--- src/rtl/axi_slave_write_engine.sv ---
// axi_slave_write_engine: AXI3/AXI4 slave write path forwarding W beats to the mesh, with a queued B channel.
// Optional AXI_WLAST_CHECK_EN: wlast ends the burst, and wlast/length disagreement returns SLVERR.
module axi_slave_write_engine #(
   parameter int ADDR_W   = 32,
   parameter int DATA_W   = 32,
   parameter int ID_W     = 12,
   parameter int LEN_W    = 8,
   parameter int BQ_DEPTH = 4
)(
   input  logic                clk,
   input  logic                rst,
   input  logic [ID_W-1:0]     s_axi_awid,
   input  logic [ADDR_W-1:0]   s_axi_awaddr,
   input  logic [LEN_W-1:0]    s_axi_awlen,
   input  logic [2:0]          s_axi_awsize,
   input  logic [1:0]          s_axi_awburst,
   input  logic                s_axi_awvalid,
   output logic                s_axi_awready,
   input  logic [DATA_W-1:0]   s_axi_wdata,
   input  logic [DATA_W/8-1:0] s_axi_wstrb,
   input  logic                s_axi_wlast,
   input  logic                s_axi_wvalid,
   output logic                s_axi_wready,
   output logic [ID_W-1:0]     s_axi_bid,
   output logic [1:0]          s_axi_bresp,
   output logic                s_axi_bvalid,
   input  logic                s_axi_bready,
   output logic                wr_access,
   output logic [ADDR_W-1:0]   wr_addr,
   output logic [DATA_W-1:0]   wr_data,
   output logic [DATA_W/8-1:0] wr_strb,
   input  logic                wr_wait
);
   localparam int         QW     = $clog2(BQ_DEPTH);
   localparam logic [QW:0] QMAX  = (QW+1)'(BQ_DEPTH);
   localparam logic [2:0] SZ_MAX = 3'($clog2(DATA_W/8));
   localparam logic [1:0] FIXED  = 2'd0;
   localparam logic [1:0] INCR   = 2'd1;
   localparam logic [1:0] WRAP   = 2'd2;

   typedef enum logic {IDLE, DATA} state_t;
   state_t r_state, w_state_nxt;

   logic                r_awready;
   logic [ID_W-1:0]     r_id;
   logic [ADDR_W-1:0]   r_addr;
   logic [LEN_W-1:0]    r_len, r_cnt;
   logic [2:0]          r_size;
   logic [1:0]          r_burst;
   logic                r_err;
   logic                r_wr_access;
   logic [ADDR_W-1:0]   r_wr_addr;
   logic [DATA_W-1:0]   r_wr_data;
   logic [DATA_W/8-1:0] r_wr_strb;
   logic [ID_W-1:0]     r_bq_id   [BQ_DEPTH];
   logic [1:0]          r_bq_resp [BQ_DEPTH];
   logic [QW-1:0]       r_wp, r_rp;
   logic [QW:0]         r_qcount, w_qcount_nxt;
   logic                w_aw_hs, w_w_hs, w_wready, w_final, w_end, w_berr;
   logic                w_push, w_pop, w_bvalid, w_wrap_ok, w_aw_err;
   logic [1:0]          w_burst_eff;
   logic [ADDR_W-1:0]   w_bytes, w_mask, w_addr_nxt;

   always_comb begin
      w_wready     = (r_state == DATA) && !wr_wait;
      w_aw_hs      = r_awready && s_axi_awvalid;
      w_w_hs       = w_wready && s_axi_wvalid;
      w_final      = r_cnt == r_len;
`ifdef AXI_WLAST_CHECK_EN
      w_end        = w_final || s_axi_wlast;
      w_berr       = r_err || (s_axi_wlast != w_final);
`else
      w_end        = w_final;
      w_berr       = r_err;
`endif
      w_push       = w_w_hs && w_end;
      w_bvalid     = r_qcount != '0;
      w_pop        = w_bvalid && s_axi_bready;
      w_qcount_nxt = r_qcount + (QW+1)'(w_push) - (QW+1)'(w_pop);
      w_state_nxt  = (r_state == IDLE) ? (w_aw_hs ? DATA : IDLE) : (w_push ? IDLE : DATA);
      w_wrap_ok    = s_axi_awlen == LEN_W'(1) || s_axi_awlen == LEN_W'(3) ||
                     s_axi_awlen == LEN_W'(7) || s_axi_awlen == LEN_W'(15);
      w_aw_err     = (s_axi_awsize > SZ_MAX) || (s_axi_awburst == 2'd3) ||
                     (s_axi_awburst == WRAP && !w_wrap_ok);
      // Reserved bursts and illegal WRAP lengths degrade to INCR addressing.
      w_burst_eff  = (s_axi_awburst == FIXED) ? FIXED : (s_axi_awburst == WRAP && w_wrap_ok) ? WRAP : INCR;
      w_bytes      = ADDR_W'(1) << r_size;
      w_mask       = ((ADDR_W'(r_len) + ADDR_W'(1)) << r_size) - ADDR_W'(1);
      w_addr_nxt   = (r_burst == FIXED) ? r_addr :
                     (r_burst == WRAP)  ? ((r_addr & ~w_mask) | ((r_addr + w_bytes) & w_mask)) :
                                          r_addr + w_bytes;
   end

   always_ff @(posedge clk) begin
      if (rst) r_state <= IDLE;
      else     r_state <= w_state_nxt;
   end

   always_ff @(posedge clk) begin
      if (rst) begin
         r_awready   <= 1'b0;
         r_wr_access <= 1'b0;
         r_wr_addr   <= '0;
         r_wr_data   <= '0;
         r_wr_strb   <= '0;
         r_cnt       <= '0;
         r_qcount    <= '0;
         r_wp        <= '0;
         r_rp        <= '0;
      end else begin
         r_awready   <= (w_state_nxt == IDLE) && (w_qcount_nxt < QMAX);
         r_wr_access <= w_w_hs;
         r_qcount    <= w_qcount_nxt;
         if (w_aw_hs) begin
            r_id    <= s_axi_awid;
            r_addr  <= s_axi_awaddr;
            r_len   <= s_axi_awlen;
            r_size  <= s_axi_awsize;
            r_burst <= w_burst_eff;
            r_err   <= w_aw_err;
            r_cnt   <= '0;
         end
         if (w_w_hs) begin
            r_wr_addr <= r_addr;
            r_wr_data <= s_axi_wdata;
            r_wr_strb <= s_axi_wstrb;
            r_addr    <= w_addr_nxt;
            r_cnt     <= r_cnt + 1'b1;
         end
         if (w_push) begin
            r_bq_id[r_wp]   <= r_id;
            r_bq_resp[r_wp] <= w_berr ? 2'b10 : 2'b00;
            r_wp            <= r_wp + 1'b1;
         end
         if (w_pop) r_rp <= r_rp + 1'b1;
      end
   end

   // Queue storage is not reset, so the head is masked while the queue is empty.
   assign s_axi_awready = r_awready;
   assign s_axi_wready  = w_wready;
   assign s_axi_bvalid  = w_bvalid;
   assign s_axi_bid     = w_bvalid ? r_bq_id[r_rp] : '0;
   assign s_axi_bresp   = w_bvalid ? r_bq_resp[r_rp] : 2'b00;
   assign wr_access     = r_wr_access;
   assign wr_addr       = r_wr_addr;
   assign wr_data       = r_wr_data;
   assign wr_strb       = r_wr_strb;
endmodule

--- config.mk ---
export PLATFORM = ihp-sg13g2
export DESIGN_NAME = axi_slave_write_engine
export DESIGN_NICKNAME = d
export VERILOG_FILES = /design/src/rtl/axi_slave_write_engine.sv
export SDC_FILE = /design/constraint.sdc
export NUM_CORES = 1
export LEC_CHECK = 0
export BUFFER_PORTS_ARGS = -buffer_cell sg13g2_buf_2
export CAP_MARGIN = 20
export CORE_MARGIN = 22
export CORE_UTILIZATION = 35
export CTS_CLUSTER_DIAMETER = 30
export CTS_CLUSTER_SIZE = 8
export DETAILED_ROUTE_END_ITERATION = 8
export GPL_ROUTABILITY_DRIVEN = 0
export GPL_TIMING_DRIVEN = 0
export SETUP_SLACK_MARGIN = 0.05
export SYNTH_ARGS = -nofsm -noshare
export SYNTH_HDL_FRONTEND = slang
export SYNTH_SLANG_ARGS = --single-unit
--- constraint.sdc ---
create_clock -name clk -period 2 [get_ports clk]
set_input_delay 0.1 -clock clk [delete_from_list [all_inputs] [get_ports clk]]
set_output_delay 0.1 -clock clk [all_outputs]
set_load 0.01 [all_outputs]
==> out/metrics.cfg, run 1 <==
[setup_path]
criticalPathCategory = flop to flop
critical_path.cell_chain = buf_8, buf_16, buf_1, nor2_1, a221oi_1, a22oi_1, o21ai_1, buf_2, or4_1, buf_8, nor4_2, mux2_2, buf_1, a221oi_1
timing.critical_path.to_type = flop
timing.critical_path.fanout_max = 5
critical-path-max-stage-delay_ns = 0.24
critical-path-slowest-cell = sg13g2_mux2_2
critPathArrivalTime_ns = 2.32
critical_path_required_ns = 2.25
startpoint_type = flop

[synthesis]
netlist-cell-type-count = 36
ys_warn_count = 1
synth_area_um2 = 19300
postSynth.topFlopCell = sg13g2_dfrbpq_1
synth_seq_cells = 198
synthesis.instances = 1128
sequential_share_of_the_synthesized_area_pct = 50.2
synthesis.area_per_instance_um2 = 17.1

[timing]
drv_fanout = 1
layout_worst_path_cycle_share_pct = 104
final-max-slew-violation-count = 0
max_freq_mhz = 483
final_layout_setup_total_negative_slack_ns = -0.180
worst_clock_skew_ns = 0.0225
finalCriticalPeriod_ns = 2.07
final-setup-viol-count = 5
slew_headroom_pct = 87.9
finalWorstSetupSlack_ns = -0.0723
max_slew.worst_pin.slew_ns = 0.305
hold_violations = 0
rsz0062_at_grt = yes

[detailed_routing]
vias_per_cell = 5.76
detail_route.drc_violations = 0
totalWireLength_mm = 50.7
wl_per_cell_um = 28.0
firstDrtPassIters = 5
detailedRoute.firstIterationViolations = 580
route.vias.total = 10408
antenna_violating_nets_post_route = 0

[global_routing]
grt_most_used_layer = Metal2
global_route_usage_sum_pct = 8.33
grt_max_degree = 17
metal2_track_utilization_from_global_routing_pct = 20.9
globalRoute.totalOverflow = 0
grt_antenna_before_repair = 0
grtUsagemetal4_pct = 0.339
global_route_wire_length_before_repair_mm = 74.6
grt_use_metal3_pct = 13.0
first_global_vias = 10497

[min_path]
hold_class = input pin to flop

[placed_design]
place_hpwl_mm = 38.2
post_dp_cell_area_um2 = 22900
place_ws_ns = -0.456
port_buffers = 182

[power]
maximum_vdd_drop_mv = 9.49
cellPowerDensity_nw_per_um2 = 432
power_leakage_nw = 1860

[floorplan]
die_y_um = 279
core_area_um2 = 54100
dieArea_um2 = 77900
ports = 186
initial_core_util_pct = 35.7
die_x_um = 279
floorplan_row_count = 61
tap_cells = 0

[clocking]
tritoncts = done
cts.sinks = 198
cts_buffer_depth = 3
cts_buffers = 49
htreeDepth = 5
clock_latency_of_the_later_clocked_register_in_the_worst_skew_pair_ns = 0.39
cts_root_buffer = sg13g2_buf_8
path_clk_slew_ns = 0.03

[layout]
num-nets-final = 1904
antennaDiodeCount = 0
drive_above_1_share_pct = 18.5
growth_of_design_area_from_synthesis_to_finish_pct = 40.6
layout.cell_area.non_filler_um2 = 27200

[run_status]
violations = max-fanout violations, negative setup slack
status = finished with violations

[job]
drv_cap = 0

cells in the final DEF (no fill, tap or decap), types with 6 or more instances in the layout:
master | netlist | final
sg13g2_or2_1 | 7 | 7
sg13g2_inv_1 | 35 | 37
sg13g2_buf_2 | 12 | 214
sg13g2_nor2b_1 | 8 | 7
sg13g2_a221oi_1 | 16 | 16
sg13g2_nand3_1 | 33 | 33
sg13g2_a21oi_1 | 117 | 114
sg13g2_nor4_2 | 3 | 7
sg13g2_tiehi | 1 | 198
sg13g2_dlygate4sd3_1 | 0 | 94
sg13g2_mux2_1 | 81 | 80
sg13g2_nor3_1 | 25 | 19
sg13g2_nand2b_1 | 23 | 23
sg13g2_nor3_2 | 1 | 7
sg13g2_mux4_1 | 15 | 15
sg13g2_dfrbpq_2 | 0 | 6
sg13g2_nor2_1 | 50 | 50
sg13g2_a22oi_1 | 26 | 26
sg13g2_o21ai_1 | 70 | 70
sg13g2_xnor2_1 | 19 | 19
sg13g2_nand2_1 | 186 | 185
sg13g2_buf_4 | 7 | 16
sg13g2_dfrbpq_1 | 198 | 192
sg13g2_a21o_1 | 13 | 13
sg13g2_buf_1 | 75 | 182
sg13g2_buf_8 | 6 | 51
sg13g2_and4_1 | 6 | 6
sg13g2_nand4_1 | 17 | 17
sg13g2_nand3b_1 | 16 | 16
sg13g2_and3_1 | 8 | 8
sg13g2_buf_16 | 1 | 21
sg13g2_and2_1 | 30 | 29
report_power, final:
group          switching, W  total (W)  internal (W)
clock               0.00127    0.00366       0.00239
sequential         0.000208    0.00599       0.00578
combinational       0.00106    0.00210       0.00104
worst max-delay path, delay by kind of cell, from the launching register on:
family                 cells  cell delay (ns)
AOI/OAI and AO/OA          4             0.51
buffers and inverters      6             0.50
DFF                        1             0.18
muxes                      1             0.24
and+or+nand+nor            3             0.50
layer usage:
metal	wire length, µm	share of wire, %
Metal2	26400	52
Metal5	105	0.21
Metal4	2680	5.3
Metal3	21500	42
registers in the layout, indices dropped and copies added (netlist names), 2 cells and up, named ones only:
name,cells
r_wp,2
r_len,8
r_size,3
r_rp,2
wr_addr,32
wr_strb,4
r_burst,2
r_id,12
wr_data,32
r_qcount,3
r_addr,32
r_bq_id,48
r_cnt,8
r_bq_resp,4
synthesized netlist by cell type (13+ instances only):
master | count | share of area (%)
sg13g2_dfrbpq_1 | 198 | 50
sg13g2_nand2_1 | 186 | 7.0
sg13g2_a21oi_1 | 117 | 5.5
sg13g2_mux2_1 | 81 | 7.6
sg13g2_buf_1 | 75 | 2.8
sg13g2_o21ai_1 | 70 | 3.3
sg13g2_nor2_1 | 50 | 1.9
sg13g2_inv_1 | 35 | 0.99
sg13g2_nand3_1 | 33 | 1.5
sg13g2_and2_1 | 30 | 1.4
sg13g2_a22oi_1 | 26 | 1.5
sg13g2_nor3_1 | 25 | 1.2
sg13g2_nand2b_1 | 23 | 1.1
sg13g2_xnor2_1 | 19 | 1.4
sg13g2_nand4_1 | 17 | 0.96
sg13g2_a221oi_1 | 16 | 1.2
sg13g2_nand3b_1 | 16 | 1.1
sg13g2_mux4_1 | 15 | 3.0
sg13g2_a21o_1 | 13 | 0.85
timing repair:
action | in CTS | in global routing
hold endpoints to repair | 95 | 1
setup endpoints to repair | 77 | 60
setup buffers | 50 | 32
pin swaps | 33 | 35
gates resized for setup | 66 | 44
hold buffers | 93 | 1
area by class of cell:
| type | count | area (µm²) |
|---|---|---|
| clock inverter | 6 | 32.7 |
| sequential | 198 | 9710 |
| multi-input combinational | 792 | 8600 |
| timing repair buffer | 429 | 4670 |
| buffer | 100 | 1010 |
| inverter | 35 | 201 |
| fill | 3110 | 26900 |
| tie | 199 | 1440 |
| clock buffer | 49 | 1500 |
final timing paths:
check                    from    endpoint  slack [ns]  cells after the start
max                  r_len[2]  r_addr[13]       -0.07                     14
min          s_axi_awburst[0]  r_burst[0]        0.03                      3
max reg2reg          r_len[2]  r_addr[13]       -0.07                     14
min reg2reg        wr_data[9]  wr_data[9]        0.30                      2
kinds of logic after synthesis:
group / share of synthesized area (%)
other: 0.0751
AND/OR/NAND/NOR: 19.3
XOR/XNOR: 1.73
buffers and inverters: 5.86
flip-flops: 50.2
multiplexers: 10.6
AO/OA/AOI/OAI: 12.3
metrics by stage:
step | power, W | utilization [%] | cells | hold WS (ns)
after detailed placement | 0.00760 | 42.4 | 1580 | 0.274
after floorplan | 0.00708 | - | 1325 | 0.196
after global placement | 0.00752 | 41.4 | 1507 | 0.271
after CTS | 0.0116 | 49.3 | 1778 | 0.0190
after global routing | 0.0122 | 50.2 | 1808 | 0.00982
final | 0.0117 | 50.2 | 1808 | 0.0335
No activity file was read; power rests on OpenSTA's default activity.
==> run 2: changes to the inputs <==
- CORE_ASPECT_RATIO: default -> 0.75
==> out/metrics.cfg, run 2 (same netlist as run 1, synthesis figures left out) <==
[floorplan]
tap_cells = 0  ; unchanged
floorplan_row_count = 53  ; was 61
core_area_um2 = 54300  ; was 54100 µm²
ports = 186  ; unchanged
die_x_um = 315  ; was 279 µm
initial_core_util_pct = 35.6  ; was 35.7%
die_y_um = 248  ; was 279 µm
dieArea_um2 = 78100  ; was 77900 µm²

[timing]
max_slew.worst_pin.slew_ns = 0.388  ; was 0.305 ns
final-max-slew-violation-count = 0  ; unchanged
layout_worst_path_cycle_share_pct = 102  ; was 104%
slew_headroom_pct = 84.5  ; was 87.9%
rsz0062_at_grt = yes  ; unchanged
finalWorstSetupSlack_ns = -0.0325  ; was -0.0723 ns
final-setup-viol-count = 7  ; was 5
finalCriticalPeriod_ns = 2.03  ; was 2.07 ns
final_layout_setup_total_negative_slack_ns = -0.123  ; was -0.180 ns
hold_violations = 0  ; unchanged
drv_fanout = 1  ; unchanged
max_freq_mhz = 492  ; was 483 MHz
worst_clock_skew_ns = 0.00729  ; was 0.0225 ns

[clocking]
clock_latency_of_the_later_clocked_register_in_the_worst_skew_pair_ns = 0.38  ; was 0.39 ns
tritoncts = done  ; unchanged
cts_buffer_depth = 3  ; unchanged
htreeDepth = 5  ; unchanged
cts.sinks = 198  ; unchanged
cts_root_buffer = sg13g2_buf_8  ; unchanged
cts_buffers = 49  ; unchanged
path_clk_slew_ns = 0.03  ; about the same

[detailed_routing]
route.vias.total = 10294  ; was 10408
detailedRoute.firstIterationViolations = 606  ; was 580
detail_route.drc_violations = 0  ; unchanged
firstDrtPassIters = 4  ; was 5
wl_per_cell_um = 28.5  ; was 28.0 µm
totalWireLength_mm = 52.0  ; was 50.7 mm
antenna_violating_nets_post_route = 0  ; unchanged
vias_per_cell = 5.64  ; was 5.76

[setup_path]
startpoint_type = flop  ; unchanged
critical_path.n_buffers_inverters = 6  ; unchanged
critPathArrivalTime_ns = 2.28  ; was 2.32 ns
criticalPathCategory = flop to flop  ; unchanged
critical_path_depth = 15  ; was 14
critical_path_required_ns = 2.25  ; about the same
critical-path-max-stage-delay_ns = 0.20  ; was 0.24 ns
critical_path.top_delay_family = simple AND/OR/NAND/NOR gates  ; was compound AO/OA/AOI/OAI gates
timing.critical_path.to_type = flop  ; unchanged
worst-r2r-cell-count = 15  ; was 14
timing.critical_path.to = r_addr[28]  ; was r_addr[13]
worst-r2r-setup-slack_ns = -0.03  ; was -0.07 ns
worst_setup_path_startpoint = r_size[2]  ; was r_len[2]
r2r_end = r_addr[28]  ; was r_addr[13]
timing.critical_path.fanout_max = 8  ; was 5
critical-path-slowest-cell = sg13g2_and4_1  ; was sg13g2_mux2_2
critical_path.cell_chain = buf_2, buf_4, nand3b_1, a21oi_2, and4_1, o21ai_1, buf_4, nor4_2, and4_1, buf_8, buf_16, nand3_1, buf_1, o21ai_1, a21oi_1  ; was buf_8, buf_16, buf_1, nor2_1, a221oi_1, a22oi_1, o21ai_1, buf_2, or4_1, buf_8, nor4_2, mux2_2, buf_1, a221oi_1
timing.rr.start = r_size[2]  ; was r_len[2]

[global_routing]
grt_antenna_before_repair = 0  ; unchanged
global_route_usage_sum_pct = 8.52  ; was 8.33%
first_global_vias = 10609  ; was 10497
global_route_wire_length_before_repair_mm = 76.9  ; was 74.6 mm
grt_max_degree = 17  ; unchanged
globalRoute.totalOverflow = 0  ; unchanged

[layout]
largest_register_ffs = 48  ; unchanged
n_fill_cell = 3070  ; was 3110
registers.top_by_ff_count = r_bq_id  ; unchanged
final_cell_mix = sg13g2_buf_2, sg13g2_tiehi, sg13g2_dfrbpq_1  ; unchanged
most_common_cell_after_layout_fill_and_taps_aside = sg13g2_buf_2  ; unchanged
growth_of_design_area_from_synthesis_to_finish_pct = 42.8  ; was 40.6%
num-nets-final = 1922  ; was 1904
drive_above_1_share_pct = 18.9  ; was 18.5%
antennaDiodeCount = 0  ; unchanged
final-instance-count-excl-fill = 1826  ; was 1808
register_area_um2 = 9710  ; about the same
multiInputGateArea_um2 = 8650  ; was 8600 µm²

[job]
drv_cap = 0  ; unchanged

[power]
total_power_after_layout_w = 0.0119  ; was 0.0117 W
power_leakage_nw = 1860  ; about the same
maximum_vdd_drop_mv = 11.0  ; was 9.49 mV
cellPowerDensity_nw_per_um2 = 431  ; was 432 nW/µm²

[placed_design]
placed_cells = 1580  ; unchanged
place_hpwl_mm = 38.3  ; was 38.2 mm
port_buffers = 182  ; unchanged

[min_path]
hold_class = input pin to flop  ; unchanged

[run_status]
violations = max-fanout violations, negative setup slack  ; unchanged
status = finished with violations  ; unchanged

run 2: how the worst min path moves through the flow:
stage | from | cells after the start | slack, ns | end
finish | s_axi_awaddr[10] | 4 | 0.07 | r_addr[10]
global route | s_axi_awaddr[10] | 4 | 0.05 | r_addr[10]
CTS | s_axi_awaddr[10] | 4 | 0.06 | r_addr[10]
detailed placement | s_axi_awsize[0] | 3 | 0.27 | r_size[0]
global placement | s_axi_wdata[27] | 3 | 0.27 | wr_data[27]
floorplan | s_axi_awlen[0] | 2 | 0.20 | r_len[0]
run 2: metrics by stage:
| step | setup WS, ns | hold WS [ns] | util, % | cell area [µm²] |
|---|---|---|---|---|
| finish | -0.0325 | 0.0654 | 50.8 | 27600 |
| global route | -0.140 | 0.0521 | 50.8 | 27600 |
| detailed placement | -0.466 | 0.274 | 42.2 | 22900 |
| floorplan | 0.0882 | 0.196 | - | 20800 |
| CTS | 0.0134 | 0.0557 | 49.4 | 26800 |
| global placement | -0.114 | 0.270 | 41.3 | 22400 |
run 2: final cells by class:
| type | instances | share of cell area [%] |
|---|---|---|
| Sequential cell | 198 | 35.2 |
| Multi-Input combinational cell | 792 | 31.3 |
| Timing Repair Buffer | 447 | 17.9 |
| Clock buffer | 49 | 5.45 |
| Tie cell | 199 | 5.23 |
| Buffer | 100 | 4.07 |
| Inverter | 35 | 0.716 |
| Clock inverter | 6 | 0.118 |
run 2: routing by layer:
metal	track usage (%)	wire, µm	part of all wire, %	vias to the layer above
Metal1	-	-	-	5295
Metal2	20.6	26800	52	4636
Metal3	14.0	23200	45	349
Metal4	0.0384	1850	3.5	14
Metal5	0.0176	130	0.25	-
run 2: timing repair:
| item | in CTS | in global routing |
|---|---|---|
| setup buffers | 67 | 43 |
| hold buffers | 94 | 0 |
| resized for setup | 70 | 72 |
| hold endpoints to repair | 96 | 0 |
| pin swaps | 35 | 44 |
| endpoints found under the setup margin | 69 | 63 |
run 2: worst reg2reg max path, stage by stage, from the launching register on:
cell and delay, ns:
sg13g2_dfrbpq_1 0.19, sg13g2_buf_2 0.11, sg13g2_buf_4 0.12, sg13g2_nand3b_1 0.15, sg13g2_a21oi_2 0.10, sg13g2_and4_1 0.19
sg13g2_o21ai_1 0.08, sg13g2_buf_4 0.10, sg13g2_nor4_2 0.17, sg13g2_and4_1 0.20, sg13g2_buf_8 0.09, sg13g2_buf_16 0.07
sg13g2_nand3_1 0.10, sg13g2_buf_1 0.10, sg13g2_o21ai_1 0.04, sg13g2_a21oi_1 0.08
run 2: report_power, final:
group          total [W]  internal [W]  switching, W
combinational    0.00226       0.00115       0.00111
sequential       0.00598       0.00578      0.000206
clock            0.00366       0.00239       0.00127
